--- src/rtl/serial_port_pkg.sv ---
// Shared definitions for the serial port link: frame state encoding,
// address width helper and the parity function used on both link ends.
package serial_port_pkg;

    typedef enum logic [2:0] {
        IDLE  = 3'd0,
        START = 3'd1,
        ADDR  = 3'd2,
        DATA  = 3'd3,
        PAR   = 3'd4,
        DONE  = 3'd5
    } tx_state_e;

    // Address field width for a given port count; never narrower than one bit.
    function automatic int addr_w(input int n);
        return (n <= 2) ? 1 : $clog2(n);
    endfunction

    // Even parity over a zero-extended word (payloads up to 32 bits).
    function automatic logic even_par(input logic [31:0] v);
        return ^v;
    endfunction

endpackage

--- src/rtl/serial_port_tx_if.sv ---
// Word-offer handshake into the serial transmitter: one (port, data)
// word moves on every clock where in_valid and in_ready are both high.
interface serial_port_tx_if
    import serial_port_pkg::*;
#(
    parameter int DATA_W  = 4,
    parameter int N_PORTS = 4
) ();
    localparam int ADDR_W = addr_w(N_PORTS);

    logic              in_valid;
    logic              in_ready;
    logic [ADDR_W-1:0] in_port;
    logic [DATA_W-1:0] in_data;

    modport master (output in_valid, output in_port, output in_data, input in_ready);
    modport slave  (input in_valid, input in_port, input in_data, output in_ready);
endinterface

--- src/rtl/serial_port_piso.sv ---
// Loadable parallel-in serial-out shift register with a saturating count
// of bits shifted out since the last load. bit_o always shows the bit that
// the next shift will consume.
module serial_port_piso #(
    parameter int W         = 4,
    parameter bit MSB_FIRST = 1'b0
) (
    input  logic                   clk,
    input  logic                   rst_n,
    input  logic                   load_i,
    input  logic [W-1:0]           load_val_i,
    input  logic                   shift_i,
    output logic                   bit_o,
    output logic [$clog2(W+1)-1:0] cnt_o
);
    localparam int CW = $clog2(W+1);

    logic [W-1:0]  sr_q;
    logic [CW-1:0] cnt_q;

    // Shift register holds payload only, so it carries no reset.
    always_ff @(posedge clk) begin
        if (load_i)
            sr_q <= load_val_i;
        else if (shift_i)
            sr_q <= MSB_FIRST ? (sr_q << 1) : (sr_q >> 1);
    end

    // Bit counter restarts on load and sticks at W instead of wrapping.
    always_ff @(posedge clk or negedge rst_n) begin
        if (!rst_n)
            cnt_q <= '0;
        else if (load_i)
            cnt_q <= '0;
        else if (shift_i && (cnt_q != CW'(W)))
            cnt_q <= cnt_q + 1'b1;
    end

    assign bit_o = MSB_FIRST ? sr_q[W-1] : sr_q[0];
    assign cnt_o = cnt_q;
endmodule

--- src/rtl/serial_port_tx.sv ---
// Serial port transmitter: start bit, destination port (MSB first), data
// (LSB first), optional even parity, then a one-cycle done pulse. lb/pb/
// bit_vld let a same-clock port demultiplexer consume the data bits directly.
// Every output is a flop loaded from the next-state decode, so outputs line
// up with the state register without an extra cycle of latency.
module serial_port_tx
    import serial_port_pkg::*;
#(
    parameter int DATA_W    = 4,
    parameter int N_PORTS   = 4,
    parameter bit PARITY_EN = 1'b0,
    parameter bit IDLE_LVL  = 1'b1
) (
    input  logic                      clk,
    input  logic                      rst_n,
    serial_port_tx_if.slave           tx_if,
    output logic                      serout,
    output logic [$clog2(DATA_W)-1:0] lb,
    output logic [N_PORTS-1:0]        pb,
    output logic                      bit_vld,
    output logic                      done
);
    localparam int ADDR_W = addr_w(N_PORTS);
    localparam int LB_W   = $clog2(DATA_W);
    localparam int ACW    = $clog2(ADDR_W + 1);
    localparam int DCW    = $clog2(DATA_W + 1);

    localparam logic [2:0] S_IDLE  = IDLE;
    localparam logic [2:0] S_START = START;
    localparam logic [2:0] S_ADDR  = ADDR;
    localparam logic [2:0] S_DATA  = DATA;
    localparam logic [2:0] S_PAR   = PAR;
    localparam logic [2:0] S_DONE  = DONE;

    logic [2:0]         state_q, state_d;
    logic               in_ready_q, in_ready_d;
    logic               serout_q, serout_d;
    logic [LB_W-1:0]    lb_q, lb_d;
    logic [N_PORTS-1:0] pb_q, pb_d;
    logic               bit_vld_q, bit_vld_d;
    logic               done_q, done_d;
    logic [ADDR_W-1:0]  port_q;
    logic               par_q;

    logic               accept;
    logic               addr_bit, data_bit;
    logic [ACW-1:0]     addr_cnt;
    logic [DCW-1:0]     data_cnt;

    assign accept = tx_if.in_valid && in_ready_q;

    serial_port_piso #(.W(ADDR_W), .MSB_FIRST(1'b1)) u_addr_piso (
        .clk        (clk),
        .rst_n      (rst_n),
        .load_i     (accept),
        .load_val_i (tx_if.in_port),
        .shift_i    (state_d == S_ADDR),
        .bit_o      (addr_bit),
        .cnt_o      (addr_cnt)
    );

    serial_port_piso #(.W(DATA_W), .MSB_FIRST(1'b0)) u_data_piso (
        .clk        (clk),
        .rst_n      (rst_n),
        .load_i     (accept),
        .load_val_i (tx_if.in_data),
        .shift_i    (state_d == S_DATA),
        .bit_o      (data_bit),
        .cnt_o      (data_cnt)
    );

    // Frame sequencing; each shifting phase ends once its field is fully out.
    always_comb begin
        state_d = state_q;
        case (state_q)
            S_IDLE:  if (accept) state_d = S_START;
            S_START: state_d = S_ADDR;
            S_ADDR:  if (addr_cnt == ACW'(ADDR_W)) state_d = S_DATA;
            S_DATA:  if (data_cnt == DCW'(DATA_W)) state_d = PARITY_EN ? S_PAR : S_DONE;
            S_PAR:   state_d = S_DONE;
            S_DONE:  state_d = S_IDLE;
            default: state_d = S_IDLE;
        endcase
    end

    // Output values for the state being entered at the next edge.
    always_comb begin
        serout_d   = IDLE_LVL;
        lb_d       = '0;
        pb_d       = '0;
        bit_vld_d  = 1'b0;
        done_d     = 1'b0;
        in_ready_d = 1'b0;
        case (state_d)
            S_IDLE:  in_ready_d = 1'b1;
            S_START: serout_d = ~IDLE_LVL;
            S_ADDR:  serout_d = addr_bit;
            S_DATA: begin
                serout_d  = data_bit;
                lb_d      = data_cnt[LB_W-1:0];
                pb_d      = {{(N_PORTS-1){1'b0}}, 1'b1} << port_q;
                bit_vld_d = 1'b1;
            end
            S_PAR:   serout_d = par_q;
            S_DONE:  done_d = 1'b1;
            default: serout_d = IDLE_LVL;
        endcase
    end

    // Control state and registered outputs; reset abandons any frame at once.
    always_ff @(posedge clk or negedge rst_n) begin
        if (!rst_n) begin
            state_q    <= S_IDLE;
            in_ready_q <= 1'b1;
            serout_q   <= IDLE_LVL;
            lb_q       <= '0;
            pb_q       <= '0;
            bit_vld_q  <= 1'b0;
            done_q     <= 1'b0;
        end else begin
            state_q    <= state_d;
            in_ready_q <= in_ready_d;
            serout_q   <= serout_d;
            lb_q       <= lb_d;
            pb_q       <= pb_d;
            bit_vld_q  <= bit_vld_d;
            done_q     <= done_d;
        end
    end

    // Captured destination and parity for the word in flight.
    always_ff @(posedge clk) begin
        if (accept) begin
            port_q <= tx_if.in_port;
            par_q  <= even_par(32'(tx_if.in_data));
        end
    end

    assign tx_if.in_ready = in_ready_q;
    assign serout         = serout_q;
    assign lb             = lb_q;
    assign pb             = pb_q;
    assign bit_vld        = bit_vld_q;
    assign done           = done_q;
endmodule
--- src/flat_wrapper.sv ---
// flat-port wrapper written by rule: the top's interface ports become plain ports
module serial_port_tx_flat import serial_port_pkg::*;
#(
    parameter int DATA_W    = 4,
    parameter int N_PORTS   = 4,
    parameter bit PARITY_EN = 1'b0,
    parameter bit IDLE_LVL  = 1'b1
)
  (clk, rst_n, serout, lb, pb, bit_vld, done, tx_if_in_valid, tx_if_in_port, tx_if_in_data, tx_if_in_ready);
  serial_port_tx_if #(.DATA_W(DATA_W), .N_PORTS(N_PORTS)) tx_if_i ();
  input  logic clk;
  input  logic rst_n;
  output logic serout;
  output logic [$clog2(DATA_W)-1:0] lb;
  output logic [N_PORTS-1:0] pb;
  output logic bit_vld;
  output logic done;
  input wire logic [$bits(tx_if_i.in_valid)-1:0] tx_if_in_valid;
  input wire logic [$bits(tx_if_i.in_port)-1:0] tx_if_in_port;
  input wire logic [$bits(tx_if_i.in_data)-1:0] tx_if_in_data;
  output wire logic [$bits(tx_if_i.in_ready)-1:0] tx_if_in_ready;
  assign tx_if_i.in_valid = tx_if_in_valid;
  assign tx_if_i.in_port = tx_if_in_port;
  assign tx_if_i.in_data = tx_if_in_data;
  assign tx_if_in_ready = tx_if_i.in_ready;
  serial_port_tx #(.DATA_W(DATA_W), .N_PORTS(N_PORTS), .PARITY_EN(PARITY_EN), .IDLE_LVL(IDLE_LVL)) u_core (.clk(clk), .rst_n(rst_n), .tx_if(tx_if_i), .serout(serout), .lb(lb), .pb(pb), .bit_vld(bit_vld), .done(done));
endmodule
--- config.mk ---
export PLATFORM = asap7
export DESIGN_NAME = serial_port_tx_flat
export DESIGN_NICKNAME = d
export VERILOG_FILES = /design/src/rtl/serial_port_pkg.sv /design/src/rtl/serial_port_tx_if.sv /design/src/rtl/serial_port_piso.sv /design/src/rtl/serial_port_tx.sv /design/src/flat_wrapper.sv
export SDC_FILE = /design/constraint.sdc
export NUM_CORES = 1
export LEC_CHECK = 0
export BUFFER_PORTS_ARGS = -buffer_cell BUFx3_ASAP7_75t_R
export CAP_MARGIN = 0
export CORE_MARGIN = 1
export CORE_UTILIZATION = 50
export CORNER = TC
export CTS_BUF_LIST = BUFx4_ASAP7_75t_R
export DETAILED_ROUTE_END_ITERATION = 8
export GPL_TIMING_DRIVEN = 0
export PLACE_DENSITY = 0.73
export RECOVER_POWER = 25
export SETUP_SLACK_MARGIN = 15.0
export SLEW_MARGIN = 20
export SYNTH_ARGS = -nofsm -noshare
export SYNTH_HDL_FRONTEND = slang
export SYNTH_SLANG_ARGS = --single-unit
--- constraint.sdc ---
# times in ps, capacitances in fF
create_clock -name clk -period 550 [get_ports clk]
set_input_delay 0 -clock clk [delete_from_list [all_inputs] [get_ports clk]]
set_output_delay 0 -clock clk [all_outputs]
set_load 1 [all_outputs]
==> results by stage, run 1 <==
Outcome:
- The run finished with clean final reports.

Logic synthesis:
- The part of the Yosys area used for sequential elements is between 50% and 60%.
- The combined area of all synthesized cells is 16.7 sq um.
- The adder and majority gate portion of the synthesized area is 0%.
- The number of warnings printed during yosys synthesis is 1.
- By area the synthesized netlist is led by DFFASRHQNx1_ASAP7_75t_R (39%), DFFHQNx1_ASAP7_75t_R (14%), INVx1_ASAP7_75t_R (5.5%), OA21x2_ASAP7_75t_R (5.5%), AND2x2_ASAP7_75t_R (3.7%).
- The average instance in the mapped netlist occupies ~0.14 sq um.
- The number of instances in the synthesized netlist is ~120.
- The unique cell type count in the Yosys netlist is 28.
- The synthesized netlist devotes 17.3% of its cell area to compound gates.
- The xor and xnor area share after synthesis is 0%.
- The top cell type by area accounts for between 30 and 40% of the synthesized area.
- The count of state elements after synthesis is 25.
- The simple-gate area share of the yosys netlist is about a fifth.
- After synthesis, the largest family of logic cells by area is simple AND/OR/NAND/NOR gates.
- The post-synthesis cell type with the largest combined area is DFFASRHQNx1_ASAP7_75t_R.

Power and ir drop:
- The leakage power figure is 0.0160 uW.
- The maximum vdd ir drop is 7.32 mV.
- The power density normalized to cell area is between 10000 and 15000 mW/mm^2.

Global routing:
- Across every metal layer, demand over resource in global routing totals under 10%.
- The via count of the first global-routing pass came to approximately 1100.
- The first-pass GRT wire length is roughly 470 um.
- The global route total overflow is 0.
- The largest net degree at the start of global routing is 18.

Setup path:
- The worst setup path is captured at a flop.
- The largest fanout on the critical path is 10.
- The type of element launching the critical path is a flop.
- The critical path is of the flop to flop type.
- The slowest stage of the critical path belongs to the cell DFFASRHQNx1_ASAP7_75t_R.
- On the worst path, the slowest cell contributes a delay of slightly below 80 ps.
- The worst endpoint required time is around 590 ps.
- For the worst setup path, the data arrival time is ~320 ps.
- Counting cells, the worst reg-to-reg path comes to 9.
- The critical path goes through INVx1, AND5x1, OR4x1, BUFx6f, INVx5, BUFx12f, AOI21x1, AO32x1, BUFx2.

Clock network:
- No sink is reached through more buffers than the 2 on the longest clock path.
- In this run, post-CTS repair resized a total of 0 instances.
- In this run the number of H-tree levels came out at 1.
- The TritonCTS buffer count is 3.
- Clock-pin slew was measured on the worst setup and hold paths at about 28 ps.
- For the worst-skew pair, the clock arrives at the later sink with an insertion delay of approximately 55 ps.
- The clock sink count is 25.
- CTS placed an instance of BUFx4_ASAP7_75t_R at the clock tree root.
- TritonCTS built the clock tree.

Detailed routing:
- The routed design uses between 100 and 150 um of M3 wire.
- The M2 routed wirelength after detailed routing is ~100 um.
- The total vias in the final route is between 1000 and 1500.
- The post-route DRC violation count is 0.
- The DRC violation total after the first TritonRoute iteration is 19.
- The routed design uses 13 um of M4 wire.
- Summed over all layers, the routed wires come to about 260 um.
- Dividing the detail-routed wire length by the instance count gives approximately 1.2 um.
- The first detailed-routing pass took 2 iterations.
- The per-cell via count in the routed design is around 5.3.
- The number of nets still failing antenna checks after routing is 0.

Layout:
- Cells with a size suffix above 1 make up a little over two fifths of the layout.
- The antenna diode instance count is 0.
- The area growth from synthesis to layout is 31.0%.
- At the end of the flow, the number of nets in the layout was around 180.
- The number of filler cells placed in the layout is 177.

Place:
- The post-detailed-placement half-perimeter wirelength is slightly below 200 um.
- In this run the tool buffered the top-level ports with 17 buffer cells.
- The global placer's final weighted congestion is approximately 0.46.

Floorplanning:
- 19 I/O pins were placed.
- The standard-cell row count is 21.
- The vertical die dimension is around 7.8 um.
- The placeable core area is ~32 sq um.
- The initial standard-cell utilization of the core is around half.
- The horizontal extent of the die is between 7 and 8 um.
- The die covers just over 60 sq um.

Timing:
- The number of failing setup endpoints in the final timing report is 0.
- The worst hold slack after final layout is approximately 3.7 ps.
- For this run, the top clock speed supported by timing is 3600 MHz.
- The post-route setup TNS is 0 ps.
- Setup repair after global routing left no endpoint under its margin.
- The clock period minus final worst setup slack is between 200 and 300 ps.
- For the pin with the worst max-slew slack, the measured transition is 77.1 ps.
- The max-slew violation count is 0.
- After layout, the worst path uses 50.5% of the clock period.
- The number of hold violations in the final report is 0.
- The worst slew margin relative to its limit is about three quarters.
- The setup clock skew after layout is roughly 3.3 ps.

Hold path:
- The worst hold path belongs to the class input pin to flop.
- The instance count along the most critical hold path is 4.

Run:
- The tool flagged a number of max-cap violations equal to 0.
[per-layer routing]
layer	global-route usage [%]	share of wire [%]
M2	12.3	41
M3	13.0	51
M4	1.75	5.1
M5	1.53	3.1
M6	0	0
M7	0	0
[logic make-up (layout without fill, tap and decap cells)]
group | Yosys count | count (layout)
AND/OR/NAND/NOR | 33 | 33
AO/OA/AOI/OAI | 26 | 26
other | 1 | 17
flip-flops | 25 | 25
buffers and inverters | 31 | 71
[cells in the mapped netlist]
cell / count
AO21x1_ASAP7_75t_R: 3
AND4x2_ASAP7_75t_R: 1
AND2x2_ASAP7_75t_R: 7
OA21x2_ASAP7_75t_R: 9
AND2x6_ASAP7_75t_R: 1
AO32x1_ASAP7_75t_R: 4
BUFx6f_ASAP7_75t_R: 1
INVx2_ASAP7_75t_R: 6
AND5x1_ASAP7_75t_R: 2
DFFHQNx1_ASAP7_75t_R: 8
BUFx12f_ASAP7_75t_R: 1
NOR2x1_ASAP7_75t_R: 1
INVx5_ASAP7_75t_R: 1
DFFASRHQNx1_ASAP7_75t_R: 17
INVx1_ASAP7_75t_R: 21
OR3x1_ASAP7_75t_R: 7
TIEHIx1_ASAP7_75t_R: 1
OR5x1_ASAP7_75t_R: 1
OAI21x1_ASAP7_75t_R: 2
AO221x2_ASAP7_75t_R: 1
AOI21x1_ASAP7_75t_R: 3
OR2x2_ASAP7_75t_R: 1
OA22x2_ASAP7_75t_R: 1
AND3x1_ASAP7_75t_R: 4
BUFx4f_ASAP7_75t_R: 1
NAND2x1_ASAP7_75t_R: 6
OA211x2_ASAP7_75t_R: 3
OR4x1_ASAP7_75t_R: 2
[what timing repair did]
action / CTS / global route
hold buffers: 19 / 0
setup buffers: 0 / 0
hold endpoints to repair: 28 / 0
[through the flow]
step / util [%] / total power [uW] / std cells / area (sq um) / setup slack [ps]
CTS: 67.5 / 305 / 214 / 21.9 / 274
global route: 67.5 / 316 / 214 / 21.9 / 262
floorplan: - / 241 / 132 / 17.4 / 301
global placement: 62.0 / 266 / 191 / 20.1 / 290
detailed placement: 62.0 / 269 / 191 / 20.1 / 290
finish: 67.5 / 304 / 214 / 21.9 / 272
[flip-flops by register name, summed over array words and instances (netlist names)]
register / flops
u_core.bit_vld: 1
u_core.done: 1
u_core.lb: 2
u_core.pb: 4
u_core.port_q: 2
u_core.serout: 1
u_core.state_q: 2
u_core.tx_if.in_ready: 1
u_core.u_addr_piso.cnt_o: 2
u_core.u_addr_piso.sr_q: 2
u_core.u_data_piso.cnt_o: 3
u_core.u_data_piso.sr_q: 4
[cell type report]
class	count	area, sq um	share of cell area (%)
Timing Repair Buffer	36	2.86	13.0
Clock buffer	3	0.306	1.40
Sequential cell	25	8.78	40.1
Tap cell	42	1.22	5.59
Clock inverter	1	0.0875	0.399
Tie cell	17	0.744	3.40
Inverter	28	1.37	6.26
Buffer	3	0.525	2.40
Multi-Input combinational cell	59	6.01	27.4
[report_power, final]
| part | total [uW] | switching, uW | internal (uW) |
|---|---|---|---|
| combinational | 166 | 71.9 | 94.5 |
| sequential | 109 | 18.0 | 91.4 |
| clock | 28.2 | 17.3 | 10.9 |
[worst max-delay path: cells and delay by family (launching register included)]
family	cells	cell delay (ps)
flip-flops	1	80
AO/OA/AOI/OAI	2	35
buffers and inverters	5	86
AND/OR/NAND/NOR	2	64
[path summary, 6_finish.rpt]
kind                                                    startpoint                                 endpoint  slack (ps)
setup / recovery           u_core.u_data_piso.cnt_o[2]$_DFFE_PN0P_     u_core.u_data_piso.sr_q[1]$_DFFE_PP_         272
hold / removal                                      tx_if_in_valid  u_core.u_data_piso.cnt_o[2]$_DFFE_PN0P_           4
setup reg to reg           u_core.u_data_piso.cnt_o[2]$_DFFE_PN0P_     u_core.u_data_piso.sr_q[1]$_DFFE_PP_         272
hold reg to reg                         u_core.port_q[0]$_DFFE_PP_                   u_core.pb[2]$_DFF_PN0_          60
max in group asynchronous                                    rst_n                  u_core.serout$_DFF_PN1_         492
min in group asynchronous                                    rst_n              u_core.state_q[1]$_DFF_PN0_          10
[placed cells by master, fill, tap and decap left out, drive strengths merged, types with 4 or more instances in the layout]
cell	n
DFFHQN	8
INV	29
AND2	8
DFFASRHQN	17
BUF	42
AND3	4
TIEHI	17
OA21	9
OR3	7
AO32	4
NAND2	6
Power figures use the tool's default switching activity.
==> inputs of run 2 (changes only) <==
==> constraint.sdc (replaced) <==
# times in ps, capacitances in fF
create_clock -name clk -period 273 [get_ports clk]
set_input_delay 0 -clock clk [delete_from_list [all_inputs] [get_ports clk]]
set_output_delay 0 -clock clk [all_outputs]
set_load 1 [all_outputs]
==> run 2 against run 1 <==
Cell count increased by 2.8%. Total power is 110% higher. Highest routed layer unchanged. Critical path type unchanged. Critical path depth shrank 3.
==> results by stage, run 2 (synthesis gave the netlist of run 1 again) <==
Setup path:
- The worst endpoint required time is 314 ps (-280 ps).
- The endpoint arrival time on the critical path is 298 ps (-25 ps).
- The worst setup path is launched from a flop.
- The worst reg2reg path depth came to 6 (-3).
- The slack of the worst reg-to-reg path is 17 ps (-255 ps).
- The worst register-to-register path begins at u_core.state_q[0]$_DFF_PN0_.
- STA classifies the critical path endpoint as a flop.
- The capture instance of the worst register-to-register path is u_core.u_addr_piso.cnt_o[1]$_DFFE_PN0P_.
- The largest fanout on the critical path is 7 (-3).
- The critical path in this run is classified as flop to flop.

Clock network:
- The tree is rooted in a BUFx4_ASAP7_75t_R.
- The later-pin clock latency in the skew report is 55 ps (about the same).
- The clock sink count is 25 (unchanged).
- The buffer levels on the longest clock path is 2 (unchanged).
- The clock tree from TritonCTS is done.
- The H-tree depth reported by CTS came to 1 (unchanged).
- The clock-pin transition on the worst setup and hold timing paths is 29 ps (+2 ps).
- The TritonCTS buffer count is 3 (unchanged).

Timing:
- The worst hold slack after final layout came to 3.82 ps (+0.138 ps).
- The clock period minus final worst setup slack is 256 ps (-21.5 ps).
- The setup clock skew after layout came to 3.65 ps (+0.345 ps).
- The maximum achievable frequency was 3900 MHz (+8.4%).
- The transition time at the pin with the least slew margin is 76.9 ps (-0.172 ps).
- The number of hold violations in the final report came to 0 (unchanged).
- Setup repair after global routing could not meet its margin everywhere.
- The post-route setup TNS was 0 ps (unchanged).
- The number of failing setup endpoints in the final timing report was 0 (unchanged).
- The share of the clock period used by the worst path is 93.9% (+43 points).
- The max-slew violation count is 0 (unchanged).
- The worst slew margin relative to its limit is 76.0% (about the same).

Global routing:
- The first-pass GRT wire length is 470 um (+0.86%).
- The largest net degree at the start of global routing came to 18 (unchanged).
- The total routing resource utilization after global routing is 6.01% (+0.11 points).
- The via count of the first global-routing pass came to 1122 (-0.97%).
- The global route total overflow came to 0 (unchanged).

Floorplanning:
- The floorplan die area is 60.6 sq um (unchanged).
- The horizontal extent of the die is 7.78 um (unchanged).
- The standard-cell row count is 21 (unchanged).
- The vertical die dimension is 7.78 um (unchanged).
- The number of ports placed on the die boundary came to 19 (unchanged).
- The placeable core area was 32.5 sq um (unchanged).
- The initial standard-cell utilization of the core was 51.5% (unchanged).

Detailed routing:
- The average wire length per cell after detail routing is 1.22 um (+1.8%).
- The number of detailed-route iterations in the first pass is 2 (unchanged).
- The DRC violation total after the first TritonRoute iteration is 21 (+2).
- The routed length on M4 came to 14 um (+7.7%).
- The per-cell via count in the routed design is 5.30 (-0.25%).
- The post-route DRC violation count came to 0 (unchanged).
- The M2 routed wirelength after detailed routing is 110 um (+5.8%).
- The number of nets still failing antenna checks after routing is 0 (unchanged).
- The total vias in the final route was 1167 (+2.5%).
- The final routed wirelength across all metal layers came to 268 um (+4.7%).
- The M3 wirelength from detailed routing is 134 um (+3.1%).

Layout:
- Compared with the post-synthesis result, the final layout area differs by 34.4%.
- In the layout the commonest cells are BUFx2_ASAP7_75t_R (22), INVx1_ASAP7_75t_R (21), BUFx3_ASAP7_75t_R (19).
- The filler-free cell count of the finished design came to 220 (+2.8%).
- Leaving out fill and tap cells, the most frequent cell in the layout is BUFx2_ASAP7_75t_R.
- The antenna diode instance count was 0 (unchanged).
- The fraction of layout cells with a size suffix above 1 came to 45.5% (+2.5 points).
- The net count reported at finish came to 188 (+3.3%).
- The number of filler cells placed in the layout came to 177 (unchanged).

Hold path:
- The instance count along the most critical hold path is 4 (unchanged).
- The class of the worst hold path is input pin to flop.
- The end point of the worst hold path is u_core.u_data_piso.sr_q[3]$_SDFFCE_PN0P_.
- The worst min-delay path startpoint is tx_if_in_valid.

Place:
- The cell total after placement is 191 (unchanged).
- The post-detailed-placement half-perimeter wirelength is 198 um (unchanged).
- The quantity of I/O buffers inserted on ports is 17 (unchanged).
- The global placer's final weighted congestion came to 0.461 (unchanged).

Power and ir drop:
- The leakage power figure is 0.0168 uW (+4.9%).
- The power after layout is 624 uW (+110%).
- The maximum vdd ir drop is 16.5 mV (+120%).
- The power density normalized to cell area came to 27800 mW/mm^2 (+100%).

Run:
- The max-capacitance violation count is 0 (unchanged).

Outcome:
- The flow ran to the end, and the final reports show no timing, DRC or antenna violations.
-- run 2: cell type report --
type | instances | area (sq um) | area share (%)
timing repair buffer | 42 | 3.41 | 15.2
inverter | 28 | 1.37 | 6.10
clock inverter | 1 | 0.0875 | 0.389
clock buffer | 3 | 0.306 | 1.36
tie | 17 | 0.744 | 3.31
multi-input combinational | 59 | 6.02 | 26.8
tap | 42 | 1.22 | 5.45
buffer | 3 | 0.525 | 2.34
sequential | 25 | 8.78 | 39.1
-- run 2: worst max-delay path, stage by stage (launching register included) --
cell,delay [ps]
DFFASRHQNx1_ASAP7_75t_R,75
NAND2x1_ASAP7_75t_R,33
INVx1_ASAP7_75t_R,13
OR3x2_ASAP7_75t_R,46
INVx2_ASAP7_75t_R,16
AND5x1_ASAP7_75t_R,41
AO21x1_ASAP7_75t_R,18
-- run 2: worst max-delay path by stage --
| stage | from | to | slack (ps) | cells past startpoint |
|---|---|---|---|---|
| 2_1_floorplan | u_core.state_q[1]$_DFF_PN0_ | u_core.u_data_piso.sr_q[2]$_DFFE_PP_ | 24 | 8 |
| 3_3_place_gp | u_core.u_data_piso.cnt_o[2]$_DFFE_PN0P_ | u_core.u_data_piso.sr_q[2]$_DFFE_PP_ | 13 | 8 |
| 3_5_place_dp | u_core.u_data_piso.cnt_o[2]$_DFFE_PN0P_ | u_core.u_data_piso.sr_q[0]$_DFFE_PP_ | 13 | 8 |
| 4_1_cts | u_core.state_q[1]$_DFF_PN0_ | u_core.u_addr_piso.cnt_o[1]$_DFFE_PN0P_ | 13 | 6 |
| 5_1_grt | u_core.state_q[1]$_DFF_PN0_ | u_core.u_data_piso.sr_q[2]$_DFFE_PP_ | 12 | 8 |
| 6_report | u_core.state_q[0]$_DFF_PN0_ | u_core.u_addr_piso.cnt_o[1]$_DFFE_PN0P_ | 17 | 6 |
-- run 2: timing repair --
action / 4_1_cts / 5_1_grt
setup buffers: 1 / 3
hold buffers: 21 / 0
hold endpoints to repair: 28 / 0
pin swaps: 1 / 2
endpoints found under the setup margin: 6 / 8
resized for setup: 0 / 1
-- run 2: layer usage --
metal	part of all wire, %	global-route usage (%)	vias to the layer above
M7	0	0	-
M6	0	0	0
M5	3.0	1.53	0
M4	5.2	1.89	13
M3	50	12.9	43
M2	41	12.9	623
M1	-	-	488
-- run 2: where the power goes --
part | switching, uW | leakage [uW] | internal [uW]
registers | 34.4 | 0.00463 | 184
clock network | 35.2 | 0.000460 | 21.9
logic | 149 | 0.0117 | 200
total | 219 | 0.0168 | 405
-- run 2: per-stage QoR --
stage | worst slack (ps) | area [sq um] | utilization [%]
finish | 16.8 | 22.5 | 69.2
global route | 11.7 | 22.5 | 69.2
CTS | 13.3 | 22.1 | 68.2
detailed placement | 13.0 | 20.1 | 62.0
global placement | 12.7 | 20.1 | 62.0
floorplan | 24.2 | 17.4 | -
==> inputs of run 3 (changes only) <==
--- a/config.mk
+++ b/config.mk
@@ -13,7 +13,8 @@
 export CTS_BUF_LIST = BUFx4_ASAP7_75t_R
 export DETAILED_ROUTE_END_ITERATION = 8
 export GPL_TIMING_DRIVEN = 0
-export PLACE_DENSITY = 0.73
+export HOLD_SLACK_MARGIN = 8.0
+export PLACE_DENSITY = 0.76
 export RECOVER_POWER = 25
 export SETUP_SLACK_MARGIN = 15.0
 export SLEW_MARGIN = 20
==> run 3 against run 2 <==
Hold slack gained 6.1 ps. Count of clock-buffer cells in the layout unchanged. Total power rose by 1.7%. Setup slack got worse by 2.2 ps. Final area rose by 2.5%. Critical path depth rose by 1. Combinational power grew 3%. Die area unchanged. First-iteration DRC count increased by 100%. Critical path type unchanged. Largest cell class unchanged. Largest power group unchanged. Highest routed layer unchanged.
==> results by stage, run 3 (synthesis gave the netlist of run 1 again) <==
Outcome:
- The flow ran to the end, and the final reports show no timing, DRC or antenna violations.

Timing:
- The post-route setup TNS was 0 ps (unchanged).
- The share of the clock period used by the worst path is 94.7% (+0.80 points).
- Setup repair after global routing could not meet its margin everywhere.
- The setup clock skew after layout was 3.60 ps (-0.0506 ps).
- The maximum achievable frequency came to 3870 MHz (-0.85%).
- The transition time at the pin with the least slew margin is 75.3 ps (-1.59 ps).
- The number of hold violations in the final report is 0 (unchanged).
- The clock period minus final worst setup slack is 258 ps (+2.19 ps).
- The number of failing setup endpoints in the final timing report is 0 (unchanged).
- The worst slew margin relative to its limit is 76.5% (+0.50 points).
- The max-slew violation count was 0 (unchanged).

Power and ir drop:
- The leakage power figure was 0.0173 uW (+3.1%).
- The switching share of power was 35.5% (+0.46 points).
- The net switching power came to 225 uW (+3.0%).
- The relative contribution of sequential cells to total power is 34.8% (-0.2 points).
- The combinational power share is 56.4% (+0.5 points).
- The power density normalized to cell area is 27600 mW/mm^2 (-0.77%).
- The maximum vdd ir drop is 17.0 mV (+3.4%).
- The internal cell power is 409 uW (+0.96%).
- The power share of the clock group was 8.8% (-0.4 points).

Clock network:
- The later-pin clock latency in the skew report is 54 ps (about the same).
- The clock-pin transition on the worst setup and hold timing paths is 27 ps (-2 ps).
- The TritonCTS buffer count is 3 (unchanged).
- The buffer levels on the longest clock path was 2 (unchanged).
- The clock sink count was 25 (unchanged).
- In this run the clock root is driven by a BUFx4_ASAP7_75t_R.
- The H-tree depth reported by CTS is 1 (unchanged).
- TritonCTS built the clock tree.

Detailed routing:
- The total vias in the final route came to 1211 (+3.8%).
- The number of detailed-route iterations in the first pass is 2 (unchanged).
- The M2 routed wirelength after detailed routing is 93 um (-15%).
- The average wire length per cell after detail routing was 1.33 um (+8.8%).
- The final routed wirelength across all metal layers came to 297 um (+11%).
- The number of nets still failing antenna checks after routing came to 0 (unchanged).
- The per-cell via count in the routed design is 5.41 (+1.9%).
- The M3 wirelength from detailed routing is 160 um (+19%).
- The DRC violation total after the first TritonRoute iteration is 42 (+100%).
- The routed length on M4 is 33 um (+140%).
- The post-route DRC violation count came to 0 (unchanged).

Layout:
- The net count reported at finish is 192 (+2.1%).
- The core utilization of the finished layout is 70.9% (+1.7 points).
- The fraction of layout cells with a size suffix above 1 is 47.8% (+2.3 points).
- The design area was 23.0 sq um (+2.5%).
- In the layout the commonest cells are BUFx2_ASAP7_75t_R (25), INVx1_ASAP7_75t_R (20), BUFx3_ASAP7_75t_R (19).
- The antenna diode instance count came to 0 (unchanged).
- The layout-stage area growth over the synthesis result is 37.7%.
- The commonest non-fill, non-tap cell in the layout is BUFx2_ASAP7_75t_R.
- The number of filler cells placed in the layout came to 171 (-3.4%).

Global routing:
- The largest net degree at the start of global routing is 18 (unchanged).
- The first-pass GRT wire length came to 483 um (+2.8%).
- The global route total overflow is 0 (unchanged).
- The via count of the first global-routing pass is 1179 (+5.1%).
- The total routing resource utilization after global routing is 6.25% (+0.24 points).

Setup path:
- The largest individual stage delay along the critical path comes from the cell DFFASRHQNx1_ASAP7_75t_R.
- The critical path is of the flop to flop type.
- The peak per-stage delay on the critical path was 73 ps (-2 ps).
- The category of cells accounting for the largest share of critical-path delay is simple AND/OR/NAND/NOR gates.
- The number of buffer and inverter instances along the worst setup path was 4 (+2).
- The worst endpoint required time is 313 ps (-2 ps).
- The type of element launching the critical path is a flop.
- The largest fanout on the critical path is 10 (+3).
- The endpoint arrival time on the critical path was 298 ps (about the same).
- Walking the worst path, the cells encountered are INVx1, AND5x2, OR4x1, BUFx6f, INVx5, BUFx12f, AO221x2.
- The critical path endpoint category is a flop.

Floorplanning:
- The horizontal extent of the die was 7.78 um (unchanged).
- The placeable core area is 32.5 sq um (unchanged).
- The number of ports placed on the die boundary is 19 (unchanged).
- The standard-cell row count is 21 (unchanged).
- The floorplan die area is 60.6 sq um (unchanged).
- The vertical die dimension is 7.78 um (unchanged).
- The initial standard-cell utilization of the core came to 51.5% (unchanged).

Hold path:
- The tightest min-delay check is of the input pin to async pin type.

Place:
- The global placer's final weighted congestion is 0.472 (+2.3%).
- The quantity of I/O buffers inserted on ports was 17 (unchanged).
- The area after detailed placement is 20.1 sq um (unchanged).
- The post-detailed-placement half-perimeter wirelength came to 211 um (+6.6%).

Run:
- The max-capacitance violation count is 0 (unchanged).
## run 3: cell types whose count changed in the layout (fill, tap and decap cells not counted), sizes merged
cell and delta:
BUF +4
## run 3: path summary, 6_finish.rpt
| kind | startpoint | cells past startpoint | endpoint | slack, ps |
|---|---|---|---|---|
| hold / removal | rst_n | 5 | u_core.done$_DFF_PN0_ | 10 |
| hold reg to reg | u_core.port_q[0]$_DFFE_PP_ | 1 | u_core.pb[0]$_DFF_PN0_ | 61 |
| max in group asynchronous | rst_n | 5 | u_core.serout$_DFF_PN1_ | 216 |
| setup reg to reg | u_core.state_q[0]$_DFF_PN0_ | 7 | u_core.serout$_DFF_PN1_ | 15 |
| min in group clk | tx_if_in_data[2] | 5 | u_core.u_data_piso.sr_q[2]$_DFFE_PP_ | 17 |
| setup / recovery | u_core.state_q[0]$_DFF_PN0_ | 7 | u_core.serout$_DFF_PN1_ | 15 |
## run 3: layout make-up
| cell class | instances | area, sq um | share of cell area, % |
|---|---|---|---|
| tie cells | 17 | 0.744 | 3.23 |
| flip-flops and latches | 25 | 8.78 | 38.1 |
| plain buffers | 3 | 0.525 | 2.28 |
| clock inverters | 1 | 0.0875 | 0.380 |
| clock buffers | 3 | 0.306 | 1.33 |
| well taps | 42 | 1.22 | 5.32 |
| repair buffers | 46 | 3.78 | 16.4 |
| inverters | 28 | 1.39 | 6.02 |
| multi-input cells | 59 | 6.20 | 26.9 |
## run 3: repair_timing
item / 4_1_cts / 5_1_grt
endpoints found under the hold margin: 28 / 0
endpoints found under the setup margin: 7 / 9
gates resized for setup: 0 / 3
pin swaps: 1 / 3
hold buffers: 24 / 0
setup buffers: 2 / 3
## run 3: power groups by stage
stage                     Combinational (uW)  Sequential, uW  Clock [uW]
after floorplan                          266             221           0
after global placement                   312             224           0
after detailed placement                 318             225           0
after CTS                                337             221        57.1
after global routing                     372             223        59.3
final                                    358             221        56.1
## run 3: per-layer routing
layer	part of all wire, %	GRT usage, %
M6	0	0
M3	54	14.3
M2	31	12.5
M5	3.4	1.82
M7	0	0
M4	11	1.75
## run 3: worst reg2reg max path: stages (launching register included)
cell and delay, ps:
DFFASRHQNx1_ASAP7_75t_R 73, INVx1_ASAP7_75t_R 15, AND5x2_ASAP7_75t_R 32, OR4x1_ASAP7_75t_R 42
BUFx6f_ASAP7_75t_R 23, INVx5_ASAP7_75t_R 9, BUFx12f_ASAP7_75t_R 18, AO221x2_ASAP7_75t_R 32
## run 3: per-stage QoR
step / hold WS [ps] / cells / setup slack [ps] / total power [uW]
after CTS: 9.44 / 221 / 14.0 / 615
after detailed placement: 3.91 / 191 / 10.6 / 543
after global routing: 12.5 / 224 / 10.8 / 654
after global placement: 4.05 / 191 / 15.5 / 536
final: 9.96 / 224 / 14.6 / 635
after floorplan: -26.7 / 132 / 24.2 / 486
